The PDK used here is ASAP7 with modified .lib files: the timing, capacitance and power values were changed, while the .lef, .gds and wire RC files are unchanged. All results below are for the modified .lib, and differ from what the original PDK gives.

--- src/rtl/button_event_arbiter.sv ---
// rtl/button_event_arbiter.sv - debounced button levels to short/long press events
// Per-button hold counters feed pending flags that are granted round-robin onto one valid/ready port.
module button_event_arbiter #(
   parameter int NUM_BTN     = 4,
   parameter int IDX_W       = 2,
   parameter int COUNTER_LEN = 20,
   parameter int LONG_PRESS  = 1_000_000
) (
   input  logic               clk,
   input  logic               reset_n,
   input  logic [NUM_BTN-1:0] btn_db,
   input  logic               evt_ready,
   output logic               evt_valid,
   output logic [IDX_W-1:0]   evt_id,
   output logic               evt_long,
   output logic [NUM_BTN-1:0] pending,
   output logic               overflow
);

   localparam logic [COUNTER_LEN-1:0] CNT_MAX  = COUNTER_LEN'(LONG_PRESS);
   localparam logic [COUNTER_LEN-1:0] CNT_PRE  = COUNTER_LEN'(LONG_PRESS - 1);
   localparam logic [IDX_W-1:0]       LAST_IDX = IDX_W'(NUM_BTN - 1);

   typedef enum logic {
      IDLE  = 1'b0,
      OFFER = 1'b1
   } state_t;

   state_t                 state_q;
   state_t                 state_d;
   logic [COUNTER_LEN-1:0] cnt [NUM_BTN];
   logic [NUM_BTN-1:0]     long_set;
   logic [NUM_BTN-1:0]     short_set;
   logic [NUM_BTN-1:0]     long_pend;
   logic [NUM_BTN-1:0]     short_pend;
   logic [NUM_BTN-1:0]     long_clr;
   logic [NUM_BTN-1:0]     short_clr;
   logic [NUM_BTN-1:0]     drop;
   logic [IDX_W-1:0]       last_grant;
   logic [IDX_W-1:0]       last_grant_d;
   logic [IDX_W-1:0]       evt_id_d;
   logic                   evt_valid_d;
   logic                   evt_long_d;
   logic                   found;
   logic [IDX_W-1:0]       sel;

   always_ff @(posedge clk or negedge reset_n) begin
      if (!reset_n) begin
         for (int i = 0; i < NUM_BTN; i++) cnt[i] <= '0;
      end else begin
         for (int i = 0; i < NUM_BTN; i++) begin
            if (!btn_db[i])
               cnt[i] <= '0;
            else if (cnt[i] != CNT_MAX)
               cnt[i] <= cnt[i] + COUNTER_LEN'(1);
         end
      end
   end

   // Long fires on the edge the counter reaches LONG_PRESS; a saturated counter never yields a short.
   always_comb begin
      long_set  = '0;
      short_set = '0;
      for (int i = 0; i < NUM_BTN; i++) begin
         long_set[i]  = btn_db[i] && (cnt[i] == CNT_PRE);
         short_set[i] = !btn_db[i] && (cnt[i] != '0) && (cnt[i] < CNT_MAX);
      end
   end

   assign pending = short_pend | long_pend;

   always_comb begin : rr_search
      int idx;
      found = 1'b0;
      sel   = '0;
      idx   = 0;
      for (int k = 1; k <= NUM_BTN; k++) begin
         idx = int'(last_grant) + k;
         if (idx >= NUM_BTN) idx = idx - NUM_BTN;
         if (!found && pending[idx]) begin
            found = 1'b1;
            sel   = IDX_W'(idx);
         end
      end
   end

   always_comb begin
      state_d      = state_q;
      evt_valid_d  = evt_valid;
      evt_id_d     = evt_id;
      evt_long_d   = evt_long;
      last_grant_d = last_grant;
      short_clr    = '0;
      long_clr     = '0;
      case (state_q)
         IDLE: begin
            if (found) begin
               evt_valid_d = 1'b1;
               evt_id_d    = sel;
               evt_long_d  = long_pend[sel];
               if (long_pend[sel])
                  long_clr[sel] = 1'b1;
               else
                  short_clr[sel] = 1'b1;
               state_d = OFFER;
            end
         end
         OFFER: begin
            if (evt_ready) begin
               last_grant_d = evt_id;
               evt_valid_d  = 1'b0;
               state_d      = IDLE;
            end
         end
         default: state_d = IDLE;
      endcase
   end

   // A set landing on the clearing edge is kept and does not count as a drop.
   assign drop = (short_set & short_pend & ~short_clr) | (long_set & long_pend & ~long_clr);

   always_ff @(posedge clk or negedge reset_n) begin
      if (!reset_n) begin
         state_q    <= IDLE;
         evt_valid  <= 1'b0;
         evt_id     <= '0;
         evt_long   <= 1'b0;
         last_grant <= LAST_IDX;
         short_pend <= '0;
         long_pend  <= '0;
         overflow   <= 1'b0;
      end else begin
         state_q    <= state_d;
         evt_valid  <= evt_valid_d;
         evt_id     <= evt_id_d;
         evt_long   <= evt_long_d;
         last_grant <= last_grant_d;
         short_pend <= short_set | (short_pend & ~short_clr);
         long_pend  <= long_set | (long_pend & ~long_clr);
         overflow   <= |drop;
      end
   end

endmodule

--- config.mk ---
export PLATFORM = asap7
export DESIGN_NAME = button_event_arbiter
export DESIGN_NICKNAME = d
export VERILOG_FILES = /design/src/rtl/button_event_arbiter.sv
export SDC_FILE = /design/constraint.sdc
export NUM_CORES = 1
export LEC_CHECK = 0
export BUFFER_PORTS_ARGS = -buffer_cell BUFx2_ASAP7_75t_R
export CORE_ASPECT_RATIO = 1.25
export CORE_MARGIN = 1
export CORE_UTILIZATION = 42
export CORNER = TC
export CTS_BUF_LIST = BUFx2_ASAP7_75t_R
export DETAILED_ROUTE_END_ITERATION = 7
export HOLD_SLACK_MARGIN = 5.0
export PLACE_DENSITY_LB_ADDON = 0.1
export SLEW_MARGIN = 10
export SYNTH_ARGS = -nofsm -noshare
export SYNTH_HDL_FRONTEND = slang
export SYNTH_SLANG_ARGS = --single-unit
export TC_NLDM_LIB_FILES = /design/modified/asap7sc7p5t_AO_RVT_TT_nldm_211120.lib /design/modified/asap7sc7p5t_INVBUF_RVT_TT_nldm_220122.lib /design/modified/asap7sc7p5t_OA_RVT_TT_nldm_211120.lib /design/modified/asap7sc7p5t_SIMPLE_RVT_TT_nldm_211120.lib /design/modified/asap7sc7p5t_SEQ_RVT_TT_nldm_220123.lib
--- constraint.sdc ---
# times in ps, capacitances in fF
create_clock -name clk -period 760 [get_ports clk]
set_input_delay 114 -clock clk [delete_from_list [all_inputs] [get_ports clk]]
set_output_delay 114 -clock clk [all_outputs]
set_load 2 [all_outputs]
--- asap7_excerpts/config.mk ---
# Some lines of asap7/config.mk
# A value set with ?= is a default, which the design's own settings replace.
export DONT_USE_CELLS          = *x1p*_ASAP7* *xp*_ASAP7*
export DONT_USE_CELLS          += SDF* ICG*
export MIN_ROUTING_LAYER       ?= M2
export MIN_CLK_ROUTING_LAYER   ?= M4
export MAX_ROUTING_LAYER       ?= M7
--- asap7_excerpts/tech.lef ---
# Some lines of asap7/lef/asap7_tech_1x_201209.lef
LAYER M1
  TYPE ROUTING ;
  DIRECTION VERTICAL ;
  PITCH 0.036 ;
  WIDTH 0.018 ;
END M1
LAYER M2
  TYPE ROUTING ;
  DIRECTION HORIZONTAL ;
  WIDTH 0.018 ;
  PITCH 0.045 0.036 ;
END M2
LAYER M3
  TYPE ROUTING ;
  DIRECTION VERTICAL ;
  PITCH 0.036 ;
  WIDTH 0.018 ;
END M3
LAYER M4
  TYPE ROUTING ;
  DIRECTION HORIZONTAL ;
  PITCH 0.048 ;
  WIDTH 0.024 ;
END M4
LAYER M5
  TYPE ROUTING ;
  DIRECTION VERTICAL ;
  PITCH 0.048 ;
  WIDTH 0.024 ;
END M5
LAYER M6
  TYPE ROUTING ;
  DIRECTION HORIZONTAL ;
  PITCH 0.064 ;
  WIDTH 0.032 ;
END M6
LAYER M7
  TYPE ROUTING ;
  DIRECTION VERTICAL ;
  PITCH 0.064 ;
  WIDTH 0.032 ;
  TYPE ROUTING ;
  DIRECTION VERTICAL ;
END M7
# Some lines of asap7/lef/asap7sc7p5t_28_R_1x_220121a.lef
SITE asap7sc7p5t
  CLASS CORE ;
  SIZE 0.054 BY 0.270 ;
END asap7sc7p5t
--- asap7_excerpts/setRC.tcl ---
# Some lines of asap7/setRC.tcl
# Resistance in kohm and capacitance in fF, per um of wire. Final timing uses extracted values instead.
set_layer_rc -layer M2 -resistance 4.62311E-02 -capacitance 1.84542E-01
set_layer_rc -layer M3 -resistance 3.63251E-02 -capacitance 1.53955E-01
set_layer_rc -layer M4 -resistance 2.03083E-02 -capacitance 1.89434E-01
set_layer_rc -layer M5 -resistance 1.93005E-02 -capacitance 1.71593E-01
set_layer_rc -layer M6 -resistance 1.18619E-02 -capacitance 1.76146E-01
set_layer_rc -layer M7 -resistance 1.25311E-02 -capacitance 1.47030E-01
set_wire_rc -signal -resistance 3.23151E-02 -capacitance 1.73323E-01
set_wire_rc -clock -resistance 5.13971E-02 -capacitance 1.44549E-01
--- asap7_excerpts/modified/cells.lib ---
/* modified .lib (not the original values) */
/* An excerpt, not the whole library; the values are the modified ones that the flow read. It holds,
   for a selection of cell families, the type with the most total area after synthesis of the first
   run. Some cells of the worst setup path after layout of the first run are included. Delay tables
   are given for some arcs of that path, cut to the rows and columns near its slews and loads. Of an
   arc's conditions, only those that set its delay on the path are kept. The other tables are
   samples, cut to their first index points. All files have the units and conditions of the first.
   Other cells, attributes and tables are omitted. */
/* /design/modified/asap7sc7p5t_AO_RVT_TT_nldm_211120.lib (modified) */
library (asap7sc7p5t_AO_RVT_TT_nldm_211120) {
  delay_model : table_lookup;
  capacitive_load_unit (1,ff);
  leakage_power_unit : "1pW";
  time_unit : "1ps";
  voltage_unit : "1V";
  nom_voltage : 0.7;
  lu_table_template (delay_template_7x7_x1) {
    variable_1 : input_net_transition;
    variable_2 : total_output_net_capacitance;
  }
  cell (AO21x1_ASAP7_75t_R) {
    area : 0.08748;
    leakage_power () {
      value : 95.8531;
    }
    pin (Y) {
      direction : output;
      function : "(A1 * A2) + (B)";
      timing () {
        related_pin : "A1";
        timing_sense : positive_unate;
        timing_type : combinational;
        cell_rise (delay_template_7x7_x1) {
          index_1 ("5, 10, 20");
          index_2 ("0.72, 1.44, 2.88");
          values ( \
            "27.4305, 32.8143, 42.5974", \
            "29.2531, 34.6344, 44.4085", \
            "32.6011, 37.9881, 47.7821" \
          );
        }
      }
    }
    pin (A1) {
      direction : input;
      capacitance : 0.628308;
      rise_capacitance : 0.628308;
      fall_capacitance : 0.618651;
    }
    pin (A2) {
      direction : input;
      capacitance : 0.644123;
      rise_capacitance : 0.644123;
      fall_capacitance : 0.643659;
    }
    pin (B) {
      direction : input;
      capacitance : 0.644933;
      rise_capacitance : 0.637896;
      fall_capacitance : 0.644933;
    }
  }
}
/* /design/modified/asap7sc7p5t_INVBUF_RVT_TT_nldm_220122.lib (modified) */
library (asap7sc7p5t_INVBUF_RVT_TT_nldm_211120) {
  lu_table_template (delay_template_7x7_x1) {
    variable_1 : input_net_transition;
    variable_2 : total_output_net_capacitance;
  }
  cell (BUFx2_ASAP7_75t_R) {
    area : 0.0729;
    leakage_power () {
      value : 76.3986;
    }
    pin (Y) {
      direction : output;
      function : "A";
      timing () {
        related_pin : "A";
        timing_sense : positive_unate;
        timing_type : combinational;
        cell_rise (delay_template_7x7_x1) {
          index_1 ("5, 10");
          index_2 ("1.44, 2.88");
          values ( \
            "19.0244, 22.7491", \
            "21.0214, 24.6679" \
          );
        }
      }
    }
    pin (A) {
      direction : input;
      capacitance : 0.475508;
      rise_capacitance : 0.475508;
      fall_capacitance : 0.475465;
    }
  }
  cell (INVx1_ASAP7_75t_R) {
    area : 0.04374;
    leakage_power () {
      value : 22.5099;
    }
    pin (Y) {
      direction : output;
      function : "!A";
      timing () {
        related_pin : "A";
        timing_sense : negative_unate;
        timing_type : combinational;
        cell_rise (delay_template_7x7_x1) {
          index_1 ("5, 10");
          index_2 ("0.72, 1.44");
          values ( \
            "8.01229, 11.4158", \
            "10.0913, 13.4744" \
          );
        }
      }
    }
    pin (A) {
      direction : input;
      capacitance : 0.619928;
      rise_capacitance : 0.619928;
      fall_capacitance : 0.619647;
    }
  }
}
/* /design/modified/asap7sc7p5t_OA_RVT_TT_nldm_211120.lib (modified) */
library (asap7sc7p5t_OA_RVT_TT_nldm_211120) {
  lu_table_template (delay_template_7x7_x1) {
    variable_1 : input_net_transition;
    variable_2 : total_output_net_capacitance;
  }
  cell (OAI21x1_ASAP7_75t_R) {
    area : 0.11664;
    leakage_power () {
      value : 57.4348;
    }
    pin (Y) {
      direction : output;
      function : "(!A1 * !A2) + (!B)";
      timing () {
        related_pin : "A1";
        timing_sense : negative_unate;
        timing_type : combinational;
        cell_rise (delay_template_7x7_x1) {
          index_1 ("5, 10, 20");
          index_2 ("0.72, 1.44");
          values ( \
            "14.6709, 18.7176", \
            "16.825, 20.9123", \
            "21.2932, 25.5927" \
          );
        }
      }
    }
    pin (A1) {
      direction : input;
      capacitance : 1.27926;
      rise_capacitance : 1.27926;
      fall_capacitance : 1.26161;
    }
    pin (A2) {
      direction : input;
      capacitance : 1.09537;
      rise_capacitance : 1.09537;
      fall_capacitance : 1.09529;
    }
    pin (B) {
      direction : input;
      capacitance : 1.43829;
      rise_capacitance : 1.43583;
      fall_capacitance : 1.43829;
    }
  }
}
/* /design/modified/asap7sc7p5t_SIMPLE_RVT_TT_nldm_211120.lib (modified) */
library (asap7sc7p5t_SIMPLE_RVT_TT_nldm_211120) {
  lu_table_template (delay_template_7x7_x1) {
    variable_1 : input_net_transition;
    variable_2 : total_output_net_capacitance;
  }
  power_lut_template (power_template_7x7_x1) {
    variable_1 : input_transition_time;
    variable_2 : total_output_net_capacitance;
  }
  cell (AND2x2_ASAP7_75t_R) {
    area : 0.08748;
    pin (Y) {
      direction : output;
      function : "(A * B)";
      timing () {
        related_pin : "B";
        timing_sense : positive_unate;
        timing_type : combinational;
        cell_rise (delay_template_7x7_x1) {
          index_1 ("10, 20, 40");
          index_2 ("1.44, 2.88, 5.76");
          values ( \
            "34.088, 39.9288, 50.087", \
            "39.026, 44.8236, 55.012", \
            "47.2807, 53.2201, 63.5257" \
          );
        }
      }
    }
    pin (A) {
      direction : input;
      capacitance : 0.502659;
      rise_capacitance : 0.502659;
      fall_capacitance : 0.488907;
    }
    pin (B) {
      direction : input;
      capacitance : 0.547375;
      rise_capacitance : 0.547066;
      fall_capacitance : 0.547375;
    }
  }
  cell (AND3x1_ASAP7_75t_R) {
    area : 0.08748;
    leakage_power () {
      value : 64.4864;
    }
    pin (Y) {
      direction : output;
      function : "(A * B * C)";
      internal_power () {
        related_pin : "C";
        rise_power (power_template_7x7_x1) {
          index_1 ("5, 10");
          index_2 ("0.72, 1.44, 2.88");
          values ( \
            "0.100957, 0.105361, 0.110095", \
            "0.0976374, 0.10184, 0.106601" \
          );
        }
      }
    }
    pin (A) {
      direction : input;
      capacitance : 0.613345;
      rise_capacitance : 0.612666;
      fall_capacitance : 0.613345;
    }
    pin (B) {
      direction : input;
      capacitance : 0.575136;
      rise_capacitance : 0.575136;
      fall_capacitance : 0.562745;
    }
    pin (C) {
      direction : input;
      capacitance : 0.574382;
      rise_capacitance : 0.574382;
      fall_capacitance : 0.560848;
    }
  }
  cell (NAND2x1_ASAP7_75t_R) {
    area : 0.08748;
    leakage_power () {
      value : 41.056;
    }
    pin (Y) {
      direction : output;
      function : "(!A) + (!B)";
      timing () {
        related_pin : "A";
        timing_sense : negative_unate;
        timing_type : combinational;
        cell_rise (delay_template_7x7_x1) {
          index_1 ("5, 10");
          index_2 ("0.72, 1.44, 2.88");
          values ( \
            "21.0655, 27.0828, 38.8193", \
            "24.5478, 30.7626, 42.4599" \
          );
        }
      }
      internal_power () {
        related_pin : "B";
        rise_power (power_template_7x7_x1) {
          index_1 ("5, 10");
          index_2 ("0.72, 1.44");
          values ( \
            "0.238491, 0.247978", \
            "0.229108, 0.236541" \
          );
        }
      }
    }
    pin (A) {
      direction : input;
      capacitance : 1.0892;
      rise_capacitance : 1.0892;
      fall_capacitance : 1.04937;
    }
    pin (B) {
      direction : input;
      capacitance : 1.08936;
      rise_capacitance : 1.08773;
      fall_capacitance : 1.08936;
    }
  }
  cell (NOR2x1_ASAP7_75t_R) {
    area : 0.08748;
    leakage_power () {
      value : 51.6996;
    }
    pin (Y) {
      direction : output;
      function : "(!A * !B)";
      timing () {
        related_pin : "A";
        timing_sense : negative_unate;
        timing_type : combinational;
        cell_rise (delay_template_7x7_x1) {
          index_1 ("5, 10");
          index_2 ("0.72, 1.44");
          values ( \
            "15.1937, 19.7867", \
            "17.6552, 22.2845" \
          );
        }
      }
    }
    pin (A) {
      direction : input;
      capacitance : 1.08147;
      rise_capacitance : 1.04084;
      fall_capacitance : 1.08147;
    }
    pin (B) {
      direction : input;
      capacitance : 1.09855;
      rise_capacitance : 1.09855;
      fall_capacitance : 1.09589;
    }
  }
  cell (OR3x1_ASAP7_75t_R) {
    area : 0.08748;
    leakage_power () {
      value : 53.3447;
    }
    pin (Y) {
      direction : output;
      function : "(A) + (B) + (C)";
      timing () {
        related_pin : "C";
        timing_sense : positive_unate;
        timing_type : combinational;
        cell_fall (delay_template_7x7_x1) {
          index_1 ("40, 80, 160");
          index_2 ("0.72, 1.44, 2.88");
          values ( \
            "46.6995, 51.56, 59.5552", \
            "53.7755, 58.8425, 67.1154", \
            "64.2491, 69.6663, 78.3962" \
          );
        }
      }
    }
    pin (A) {
      direction : input;
      capacitance : 0.627;
      rise_capacitance : 0.627;
      fall_capacitance : 0.624777;
    }
    pin (B) {
      direction : input;
      capacitance : 0.586246;
      rise_capacitance : 0.574248;
      fall_capacitance : 0.586246;
    }
    pin (C) {
      direction : input;
      capacitance : 0.586549;
      rise_capacitance : 0.573431;
      fall_capacitance : 0.586549;
    }
  }
  cell (OR4x1_ASAP7_75t_R) {
    area : 0.10206;
    pin (Y) {
      direction : output;
      function : "(A) + (B) + (C) + (D)";
      timing () {
        related_pin : "D";
        timing_sense : positive_unate;
        timing_type : combinational;
        cell_fall (delay_template_7x7_x1) {
          index_1 ("20, 40, 80, 160");
          index_2 ("1.44, 2.88, 5.76");
          values ( \
            "58.4617, 67.3019, 82.1026", \
            "63.0181, 71.8135, 86.6097", \
            "69.7504, 78.8946, 93.9325", \
            "79.3762, 88.8667, 104.349" \
          );
        }
      }
    }
    pin (A) {
      direction : input;
      capacitance : 0.631946;
      rise_capacitance : 0.631946;
      fall_capacitance : 0.628048;
    }
    pin (B) {
      direction : input;
      capacitance : 0.584966;
      rise_capacitance : 0.573538;
      fall_capacitance : 0.584966;
    }
    pin (C) {
      direction : input;
      capacitance : 0.580644;
      rise_capacitance : 0.569251;
      fall_capacitance : 0.580644;
    }
    pin (D) {
      direction : input;
      capacitance : 0.601266;
      rise_capacitance : 0.58808;
      fall_capacitance : 0.601266;
    }
  }
  cell (OR5x1_ASAP7_75t_R) {
    area : 0.11664;
    pin (Y) {
      direction : output;
      function : "(A) + (B) + (C) + (D) + (E)";
      timing () {
        related_pin : "E";
        timing_sense : positive_unate;
        timing_type : combinational;
        cell_fall (delay_template_7x7_x1) {
          index_1 ("40, 80, 160, 320");
          index_2 ("1.44, 2.88, 5.76, 11.52");
          values ( \
            "75.2882, 85.0294, 100.919, 128.42", \
            "81.896, 91.7733, 107.809, 135.423", \
            "90.5222, 100.693, 117.101, 145.241", \
            "102.195, 113.046, 130.217, 158.896" \
          );
        }
      }
    }
    pin (A) {
      direction : input;
      capacitance : 0.547661;
      rise_capacitance : 0.547661;
      fall_capacitance : 0.546215;
    }
    pin (B) {
      direction : input;
      capacitance : 0.497847;
      rise_capacitance : 0.485645;
      fall_capacitance : 0.497847;
    }
    pin (C) {
      direction : input;
      capacitance : 0.496086;
      rise_capacitance : 0.483535;
      fall_capacitance : 0.496086;
    }
    pin (D) {
      direction : input;
      capacitance : 0.496754;
      rise_capacitance : 0.484463;
      fall_capacitance : 0.496754;
    }
    pin (E) {
      direction : input;
      capacitance : 0.536301;
      rise_capacitance : 0.52312;
      fall_capacitance : 0.536301;
    }
  }
  cell (TIEHIx1_ASAP7_75t_R) {
    area : 0.04374;
    leakage_power () {
      value : 0.675161;
    }
    pin (H) {
      direction : output;
      function : "1";
    }
  }
  cell (XOR2x2_ASAP7_75t_R) {
    area : 0.16038;
    leakage_power () {
      value : 114.862;
    }
    pin (Y) {
      direction : output;
      function : "(A * !B) + (!A * B)";
      timing () {
        related_pin : "B";
        timing_sense : negative_unate;
        timing_type : combinational;
        when : "A";
        cell_rise (delay_template_7x7_x1) {
          index_1 ("20, 40");
          index_2 ("1.44, 2.88");
          values ( \
            "49.0612, 53.9883", \
            "56.7004, 61.7131" \
          );
        }
      }
    }
    pin (A) {
      direction : input;
      capacitance : 0.95767;
      rise_capacitance : 0.872713;
      fall_capacitance : 0.95767;
    }
    pin (B) {
      direction : input;
      capacitance : 1.01091;
      rise_capacitance : 1.01091;
      fall_capacitance : 1.00291;
    }
  }
}
/* /design/modified/asap7sc7p5t_SEQ_RVT_TT_nldm_220123.lib (modified) */
library (asap7sc7p5t_SEQ_RVT_TT_nldm_220123) {
  lu_table_template (delay_template_7x7) {
    variable_1 : input_net_transition;
    variable_2 : total_output_net_capacitance;
  }
  power_lut_template (passive_power_template_7x1) {
    variable_1 : input_transition_time;
  }
  cell (DFFASRHQNx1_ASAP7_75t_R) {
    area : 0.37908;
    leakage_power () {
      value : 141.392;
    }
    pin (QN) {
      direction : output;
      function : "IQN";
      timing () {
        related_pin : "CLK";
        timing_sense : non_unate;
        timing_type : rising_edge;
        cell_fall (delay_template_7x7) {
          index_1 ("40, 80");
          index_2 ("2.88, 5.76, 11.52");
          values ( \
            "134.895, 158.138, 195.57", \
            "149.117, 172.367, 209.804" \
          );
        }
      }
    }
    pin (CLK) {
      direction : input;
      capacitance : 0.439754;
      rise_capacitance : 0.439754;
      fall_capacitance : 0.438041;
      internal_power () {
        when : "(!D * !RESETN * !SETN * !QN)";
        rise_power (passive_power_template_7x1) {
          index_1 ("5, 10");
          values ( \
            "0.432563, 0.427855" \
          );
        }
      }
    }
    pin (D) {
      direction : input;
      capacitance : 0.533595;
      rise_capacitance : 0.533595;
      fall_capacitance : 0.530817;
    }
    pin (RESETN) {
      direction : input;
      capacitance : 0.7028;
      rise_capacitance : 0.7028;
      fall_capacitance : 0.700458;
    }
    pin (SETN) {
      direction : input;
      capacitance : 1.02548;
      rise_capacitance : 1.02338;
      fall_capacitance : 1.02548;
    }
    ff (IQN,IQNN) {
      clear : "!SETN";
      clocked_on : "CLK";
      next_state : "!D";
      preset : "!RESETN";
    }
  }
}
The following results are with the modified .lib, not the original.
Cells and area after synthesis of the first run, for the excerpt's cell types:

Instances and area
* DFFASRHQNx1: count 96, area 36.392 µm²
* AND3x1: count 76, area 6.648 µm²
* NAND2x1: count 56, area 4.899 µm²
* OR3x1: count 34, area 2.974 µm²
* XOR2x2: count 18, area 2.887 µm²
* AND2x2: count 27, area 2.362 µm²
* OAI21x1: count 19, area 2.216 µm²
* OR4x1: count 20, area 2.041 µm²
* BUFx2: count 25, area 1.822 µm²
* OR5x1: count 13, area 1.516 µm²
* AO21x1: count 15, area 1.312 µm²
* INVx1: count 27, area 1.181 µm²
* NOR2x1: count 2, area 0.175 µm²
* TIEHIx1: count 1, area 0.044 µm²
* types not in the excerpt (18): count 81, area 9.171 µm²
* all cells: count 510, area 75.641 µm²

Worst setup path after layout of the first run, arc by arc:

Extracted parasitics: loads include the wires, and delays are computed at the effective capacitance, not at the whole load.

* path type: register to register
* launch clock arrival: 77.5 ps

Arc by arc
* DFFASRHQNx1: arc CLK->QN, edges rise->fall, input wire delay 0.0 ps, input transition 51.5 ps, fanout 6, output load 5.04 fF, cell delay 156.1 ps, arrival at the output 233.6 ps
* OR5x1: arc E->Y, edges fall->fall, input wire delay 0.5 ps, input transition 94.1 ps, fanout 6, output load 4.68 fF, cell delay 103.0 ps, arrival at the output 337.0 ps
* OR5x1: arc D->Y, edges fall->fall, input wire delay 0.8 ps, input transition 63.1 ps, fanout 4, output load 3.25 fF, cell delay 91.0 ps, arrival at the output 428.8 ps
* OR4x1: arc D->Y, edges fall->fall, input wire delay 0.3 ps, input transition 48.4 ps, fanout 5, output load 4.22 fF, cell delay 79.9 ps, arrival at the output 509.0 ps
* OR5x1: arc E->Y, edges fall->fall, input wire delay 0.1 ps, input transition 54.5 ps, fanout 4, output load 3.30 fF, cell delay 89.6 ps, arrival at the output 598.8 ps
* OR3x1: arc C->Y, edges fall->fall, input wire delay 0.5 ps, input transition 49.2 ps, fanout 2, output load 1.70 fF, cell delay 54.6 ps, arrival at the output 653.9 ps
* XOR2x2: arc B->Y, edges fall->rise, input wire delay 0.1 ps, input transition 27.3 ps, fanout 1, output load 0.59 fF, cell delay 48.9 ps, arrival at the output 702.9 ps
* AND2x2: arc B->Y, edges rise->rise, input wire delay 0.0 ps, input transition 12.8 ps, fanout 1, output load 0.66 fF, cell delay 32.3 ps, arrival at the output 735.2 ps

* arrival time: 735.3 ps
* required time: 809.3 ps
* setup slack: 74.0 ps

The following results are with the modified .lib, not the original.
==> flow_summary.yaml, run 1 <==
route:
  ant_nets: 0
  via_per_inst: 6.80
  drt-initial-drc-count: 135
  wl_per_cell_um: 1.76
  wl_m4_um: 47
  m2_length_um: 496
  drt-total-wl_mm: 1.27
  drc: 0
  maxUsedRoutingLayer: "M5"
  vias: 4906
  drtPass1Iterations: 3
  m3RoutedLength_um: 700
synthesis:
  synth-seq-cells: 96
  ys_types: 32
  yosysSeqAreaShare_pct: 48.1
  syn_inst: 510
  yosys_warnings: 1
  synth_area_per_cell_um2: 0.148
  syn_area_um2: 75.6
critical_path:
  slowest_delay_ps: 156
  ff2ff_path_depth: 7
  startpoint_type: "register"
  worst-path-buf-inv: 0
  arrival_ps: 735
  cp_slowest_cell: "DFFASRHQNx1"
  critical_path_class: "reg2reg"
  rr_startpoint: "cnt[60]"
  r2r_end: "cnt[79]"
  endpoint_kind: "register"
  worstPathRequired_ps: 809
  crit_top_cell: "OR5x1"
  cp_max_fo: 6
  reg2reg_slack_ps: 74
  crit_family: "simple AND/OR/NAND/NOR gates"
  crit_path_cell_trace: "OR5x1 -> OR5x1 -> OR4x1 -> OR5x1 -> OR3x1 -> XOR2x2 -> AND2x2"
final_layout:
  areaGrowthSynthToFinish_pct: 10.3
  fillerInstances: 936
  layout-drive-gt1-share_pct: 19.5
  finalNonFillerCells: 721
  nets: 614
  multi_input_area_um2: 35.8
  regArea_um2: 36.4
  antenna_cells: 0
power_and_ir_drop:
  p_int_mw: 0.234
  powerDensity_nw_per_um2: 4140
  sequentialPowerShare_pct: 52.3
  clockPowerShare_pct: 19.1
  power_frac_comb_pct: 28.6
  swShare_pct: 32.4
  p_leak_nw: 30.0
  p_switching_mw: 0.112
  vdd_drop_max_uv: 929
  fin_total_pwr_mw: 0.346
hold_path:
  min_path_type: "in2async"
place:
  dp_slack_ps: 84.2
  port_buffers: 15
  placed_cells: 705
  place.gp.congestion: 0.515
  hpwl_um: 901
clocking:
  cts_setup_buffers: 0
  root_buffer: "BUFx2"
  cts_tree: "done"
  cts.sinks: 96
  cts_buffers: 9
  h-tree-depth: 3
  clk_pin_slew_worst_paths_ps: 52
  clk_latency_ps: 78
  clockBufferDepth: 2
die:
  fp.dieArea_um2: 238
  die_y_um: 17.0
  core_area_um2: 177
  die_width_um: 14.0
  fp-row-count: 55
  initial_core_util_pct: 42.7
  ios: 16
timing:
  rsz0062_at_grt: "false"
  worst_slew_pin_slew_ps: 215
  fin_ws_ps: 74.0
  period_needed_ps: 686
  max_freq_ghz: 1.46
  fin_tns_setup_ps: 0
  slew_headroom_pct: 32.7
  hold_violations: 0
  min_period_over_period_pct: 90.3
  drv_slew: 0
  setup_viol_count_final: 0
  finalClockSkew_ps: 8.33
status:
  outcome: "finished clean"
grt:
  grt_pass1_vias: 4660
  grt_pass1_wl_mm: 2.12
  grt_overflow: 0
  grt_usage_pct: 6.72
  grt_start_max_net_pins: 60
flow_run:
  maxCapViolCount: 0
-- worst max-delay path by stage --
stage	from	endpoint	slack (ps)	cells past startpoint
after floorplan	cnt[61]	cnt[79]	123	7
after global placement	cnt[60]	cnt[79]	93	7
after detailed placement	cnt[60]	cnt[79]	84	7
after CTS	cnt[60]	cnt[79]	73	7
after global routing	cnt[60]	cnt[79]	61	7
final	cnt[60]	cnt[79]	74	7
-- layout by cell type, fill, tap and decap left out, types with 5 or more instances in the layout --
cell type and count:
DFFASRHQNx1 96, TIEHIx1 96, AND3x1 76, NAND2x1 56, OR3x1 34, INVx1 27
AND2x2 27, BUFx2 25, OR2x2 24, OR4x1 20, OAI21x1 19, XOR2x2 18
AND4x1 16, AO21x1 15, OR5x1 13, AOI21x1 8, AND5x1 7, OA21x2 5
BUFx3 5
-- logic make-up (layout without fill, tap and decap cells) --
kind of cell | Yosys count | count (layout) | synth area share [%]
compound gates | 58 | 58 | 9.02
xor+xnor | 20 | 20 | 4.24
buf+inv | 56 | 62 | 4.53
flops | 96 | 96 | 48.1
other cells | 1 | 96 | 0.0578
simple gates | 279 | 279 | 34.0
-- layer usage --
| layer | global-route usage (%) | up-vias |
|---|---|---|
| M7 | 0 | - |
| M6 | 0 | 0 |
| M5 | 1.88 | 0 |
| M4 | 1.53 | 21 |
| M3 | 14.8 | 133 |
| M2 | 14.4 | 2862 |
| M1 | - | 1890 |
-- what timing repair did --
item | 4_1_cts | 5_1_grt
endpoints found under the hold margin | 0 | 1
hold buffers | 0 | 1
gates resized for setup | 0 | 0
-- sequential cells by signal (all words and copies together) (netlist names) --
signal / flops
short_pend: 4
long_pend: 4
evt_id: 2
overflow: 1
last_grant: 2
evt_long: 1
cnt: 80
evt_valid: 1
state_q: 1
-- synth_stat cells (all sizes together) --
cell / instances / area share, %
AND2: 27 / 3.1
AND3: 77 / 8.9
AND4: 16 / 2.2
AND5: 7 / 1.1
AO21: 15 / 1.7
AO211: 3 / 0.93
AO22: 1 / 0.17
AOI21: 8 / 1.2
AOI211: 2 / 0.46
BUF: 29 / 3.0
DFFASRHQN: 96 / 48
INV: 27 / 1.6
NAND2: 56 / 6.5
NAND3: 3 / 0.64
NOR2: 2 / 0.23
OA21: 5 / 0.67
OA211: 2 / 0.31
OA22: 1 / 0.19
OA33: 1 / 0.19
OAI21: 19 / 2.9
OAI22: 1 / 0.19
OR2: 24 / 2.8
OR3: 34 / 3.9
OR4: 20 / 2.7
OR5: 13 / 2.0
TIEHI: 1 / 0.058
XNOR2: 2 / 0.42
XOR2: 18 / 3.8
-- through the flow --
stage / utilization [%] / hold WS (ps) / instance area, µm²
3_3_place_gp: 46.4 / 102 / 82.2
6_report: 47.1 / 27.3 / 83.4
4_1_cts: 47.0 / 8.92 / 83.4
2_1_floorplan: - / 67.9 / 79.8
5_1_grt: 47.1 / 21.3 / 83.4
3_5_place_dp: 46.4 / 102 / 82.2
-- power by group through the flow --
stage	clock network, mW	registers [mW]	logic [mW]
6_report	0.0661	0.181	0.0987
5_1_grt	0.0720	0.182	0.104
4_1_cts	0.0682	0.181	0.0990
3_5_place_dp	0	0.187	0.0986
3_3_place_gp	0	0.187	0.0984
2_1_floorplan	0	0.184	0.0842
-- area by class of cell --
class | count | area share [%]
flip-flops and latches | 96 | 43.6
multi-input cells | 357 | 42.9
tie cells | 96 | 5.03
well taps | 110 | 3.84
repair buffers | 20 | 1.84
inverters | 27 | 1.42
clock buffers | 10 | 0.874
clock inverters | 5 | 0.489
No activity file was read; power rests on OpenSTA's default activity.
==> inputs of run 2 (changes only) <==
Clock period 760 ps to 638 ps, I/O delays scaled along.
The following results are with the modified .lib, not the original.
==> run 2 against run 1 <==
Maximum frequency grew 13%. Register-to-register slack got worse by 42 ps. Clock skew down 0.46 ps. Die area stayed put. Sequential power is 17% higher. Via count increased by 5.6%. First-iteration DRC count is 25% lower. Combinational power is 30% higher. Largest power group unchanged.
==> flow_summary.yaml, run 2 (synthesis results as in run 1) <==
flow_run:
  maxCapViolCount: 0
clocking:
  clockBufferDepth: 2
  h-tree-depth: 3
  cts_buffers: 9
  clk_pin_slew_worst_paths_ps: 47
  cts_tree: "done"
  cts.sinks: 96
  post_cts_resized: 0
  root_buffer: "BUFx2"
  clk_latency_ps: 77
hold_path:
  min_path_type: "in2async"
place:
  hpwl_um: 971
  port_buffers: 15
  dp_slack_ps: 38.2
  place.gp.congestion: 0.542
final_layout:
  final_cell_mix: "96 x DFFASRHQNx1, 96 x TIEHIx1, 76 x AND3x1, 56 x NAND2x1, 50 x BUFx3"
  layout-drive-gt1-share_pct: 25.0
  reg_top3: "cnt x80, long_pend x4, short_pend x4"
  top_register: "cnt"
  nets: 660
  areaGrowthSynthToFinish_pct: 15.5
  antenna_cells: 0
  largest_reg_flops: 80
  post-route-util_pct: 49.3
die:
  die_y_um: 17.0
  fp.dieArea_um2: 238
  fp-row-count: 55
  initial_core_util_pct: 42.7
  ios: 16
  core_area_um2: 177
  die_width_um: 14.0
grt:
  grt_usage_pct: 7.16
  grt_pass1_vias: 4921
  grt_overflow: 0
  grt_start_max_net_pins: 54
  grt_pass1_wl_mm: 2.24
critical_path:
  arrival_ps: 656
  startpoint: "cnt[64]"
  endpoint_kind: "register"
  critical_path_class: "reg2reg"
  rr_startpoint: "cnt[64]"
  startpoint_type: "register"
  worstPathRequired_ps: 688
  ff2ff_path_depth: 7
  cp_max_fo: 4
power_and_ir_drop:
  fin_total_pwr_mw: 0.414
  vdd_drop_max_uv: 1240
  powerDensity_nw_per_um2: 4740
  p_leak_nw: 34.7
timing:
  finalClockSkew_ps: 7.87
  max_freq_ghz: 1.65
  fin_ws_ps: 32.0
  slew_headroom_pct: 45.2
  hold_violations: 0
  rsz0062_at_grt: "false"
  drv_slew: 0
  whs_ps: 21.7
  period_needed_ps: 606
  setup_viol_count_final: 0
  fin_tns_setup_ps: 0
  min_period_over_period_pct: 95.0
  worst_slew_pin_slew_ps: 175
route:
  drc: 0
  ant_nets: 0
  drt-initial-drc-count: 101
  drt-total-wl_mm: 1.34
  vias: 5180
  via_per_inst: 6.75
  wl_per_cell_um: 1.75
  drtPass1Iterations: 4
status:
  outcome: "finished clean"
## run 2: final timing paths
check | to | slack, ps
min in group clk | cnt[38] | 57
max in group asynchronous | cnt[17] | 531
min | last_grant[1] | 22
max | cnt[79] | 32
min reg2reg | evt_long | 101
max reg2reg | cnt[79] | 32
## run 2: worst max-delay path, cell delays in order, from the launching register on
cell and delay, ps:
DFFASRHQNx1 132, OR5x1 80, OR5x1 84, OR4x1 63
OR5x1 84, OR3x1 55, XOR2x2 49, AND2x2 32
## run 2: layer usage
| metal | vias to the layer above | global-route usage (%) | part of all wire, % | wire (µm) |
|---|---|---|---|---|
| M3 | 174 | 16.1 | 55 | 736 |
| M2 | 2998 | 15.2 | 38 | 511 |
| M5 | 0 | 1.87 | 1.9 | 25 |
| M6 | 0 | 0 | 0 | 0 |
| M1 | 1982 | - | - | - |
| M4 | 26 | 1.51 | 4.9 | 66 |
| M7 | - | 0 | 0 | 0 |
## run 2: stage by stage
stage / cells / area [µm²]
final: 767 / 87.4
after global routing: 767 / 87.4
after CTS: 767 / 87.4
after detailed placement: 750 / 86.2
after global placement: 750 / 86.2
after floorplan: 605 / 79.8
## run 2: cell type report
| cell class | instances | area (µm²) |
|---|---|---|
| tap | 110 | 3.21 |
| tie | 96 | 4.20 |
| clock buffer | 11 | 0.802 |
| multi-input combinational | 357 | 35.8 |
| timing repair buffer | 66 | 5.54 |
| sequential | 96 | 36.4 |
| fill | 906 | 89.9 |
| inverter | 27 | 1.18 |
| clock inverter | 4 | 0.262 |
## run 2: timing repair
item / 4_1_cts / 5_1_grt
hold buffers: 2 / 0
endpoints found under the hold margin: 2 / 0
setup buffers: 0 / 0
## run 2: power breakdown
group          total (mW)  internal, mW  leakage (nW)  switching (mW)
Clock              0.0743        0.0197         0.533          0.0547
Combinational       0.128        0.0610          27.1          0.0667
Sequential          0.212         0.202          6.98          0.0101
==> inputs of run 3 (changes only) <==
Settings changed: BUFFER_PORTS_ARGS -buffer_cell BUFx2_ASAP7_75t_R to not set, CORE_UTILIZATION 42 to 62, DONT_BUFFER_PORTS set to 1.
The following results are with the modified .lib, not the original.
==> run 3 against run 2 <==
Die area fell by 28%. Combinational power is 5% lower. Sequential cell count unchanged. Worst setup slack improved by 4.4 ps. Clock power fell by 4.4%. Non-clock buffer count shrank 9. Via count hardly changed. Register-to-register slack improved by 4 ps. Total power is 1.9% lower.
==> flow_summary.yaml, run 3 (synthesis results as in run 1) <==
clocking:
  cts_tree: "done"
  clk_pin_slew_worst_paths_ps: 45
  hold_buffers: 9
  cts.sinks: 96
  root_buffer: "BUFx2"
  cts_setup_buffers: 0
  clk_latency_ps: 75
  clockBufferDepth: 2
  cts_buffers: 9
  h-tree-depth: 3
critical_path:
  critical_path_class: "reg2reg"
  cp_max_fo: 4
  endpoint_kind: "register"
  worstPathRequired_ps: 685
  startpoint_type: "register"
  arrival_ps: 649
timing:
  rsz0062_at_grt: "false"
  hold_violations: 0
  slew_headroom_pct: 52.9
  max_freq_ghz: 1.66
  finalClockSkew_ps: 8.09
  min_period_over_period_pct: 94.3
  drv_slew: 0
  setup_viol_count_final: 0
  period_needed_ps: 602
  worst_slew_pin_slew_ps: 151
  whs_ps: 11.3
  fin_tns_setup_ps: 0
place:
  hpwl_um: 893
  place.gp.congestion: 0.548
  port_buffers: 0
die:
  fp-row-count: 45
  initial_core_util_pct: 63.3
  core_area_um2: 119
  fp.dieArea_um2: 170
  die_width_um: 11.9
  die_y_um: 14.3
  ios: 16
route:
  via_per_inst: 7.03
  drt-initial-drc-count: 97
  ant_nets: 0
  vias: 5185
  drc: 0
  wl_m4_um: 102
  drtPass1Iterations: 4
  m2_length_um: 424
  m3RoutedLength_um: 729
  wl_per_cell_um: 1.73
  drt-total-wl_mm: 1.28
flow_run:
  maxCapViolCount: 0
final_layout:
  final_cell_mix: "96 x DFFASRHQNx1, 96 x TIEHIx1, 76 x AND3x1, 56 x NAND2x1, 45 x BUFx3"
  largest_reg_flops: 80
  antenna_cells: 0
  top_register: "cnt"
  nets: 651
  areaGrowthSynthToFinish_pct: 13.8
  reg_top3: "cnt x80, long_pend x4, short_pend x4"
  fillerInstances: 602
  layout-drive-gt1-share_pct: 23.8
grt:
  grt_overflow: 0
  grt_start_max_net_pins: 97
  grt_pass1_vias: 4826
  grt_pass1_wl_mm: 2.14
  grt_usage_pct: 9.50
status:
  outcome: "finished clean"
power_and_ir_drop:
  p_int_mw: 0.278
  powerDensity_nw_per_um2: 4710
  p_leak_nw: 34.1
  sequentialPowerShare_pct: 52.4
  swShare_pct: 31.6
  power_frac_comb_pct: 30.1
  clockPowerShare_pct: 17.5
  p_switching_mw: 0.128
  vdd_drop_max_uv: 1820
hold_path:
  min_path_type: "in2reg"
run 3: cell count changes in the layout (fill, tap and decap cells not counted):
cell,before,now
BUFx8,0,1
BUFx2,27,21
INVx3,3,0
BUFx3,50,45
INVx1,28,29
INVx2,0,2
INVx4,0,1
run 3: final timing paths:
kind / to / cells after the start / from / slack, ps
setup / recovery: cnt[58] / 7 / cnt[44] / 36
hold / removal: cnt[53] / 1 / btn_db[1] / 11
setup reg to reg: cnt[58] / 7 / cnt[44] / 36
hold reg to reg: evt_id[0] / 1 / evt_id[0] / 106
max in group asynchronous: last_grant[0] / 2 / reset_n / 491
min in group asynchronous: cnt[72] / 2 / reset_n / 16
run 3: final cells by class:
class	instances	area (µm²)	share of cell area (%)
Clock inverter	5	0.292	0.339
Tap cell	90	2.62	3.05
Multi-Input combinational cell	357	35.8	41.6
Clock buffer	10	0.729	0.847
Inverter	27	1.18	1.37
Tie cell	96	4.20	4.88
Sequential cell	96	36.4	42.3
Timing Repair Buffer	57	4.91	5.71
run 3: metrics by stage:
step	utilization [%]	area, µm²	power (mW)	std cells	setup slack (ps)
2_1_floorplan	-	79.8	0.320	605	1.08
3_3_place_gp	70.4	84.1	0.334	711	52.6
3_5_place_dp	70.4	84.1	0.335	711	45.1
4_1_cts	71.9	85.9	0.407	735	38.0
5_1_grt	72.1	86.1	0.417	738	22.7
6_report	72.1	86.1	0.406	738	36.3
run 3: worst max-delay path: stages, from the launching register on:
cell	delay (ps)
DFFASRHQNx1	132
OR5x1	77
OR4x1	69
OR3x1	64
OR3x1	64
OR4x1	76
XOR2x2	56
AND2x2	33
run 3: per-layer routing:
metal	track usage [%]	vias up	part of all wire (%)
M3	21.3	293	57
M6	0	0	0
M5	2.31	0	1.7
M1	-	1964	-
M7	0	-	0
M2	20.6	2903	33
M4	1.75	25	8.0
run 3: power groups by stage:
stage	Clock, mW	Sequential (mW)	Combinational [mW]
after floorplan	0	0.220	0.100
final	0.0710	0.213	0.122
after global routing	0.0762	0.213	0.128
after CTS	0.0726	0.212	0.122
after global placement	0	0.220	0.114
after detailed placement	0	0.220	0.115
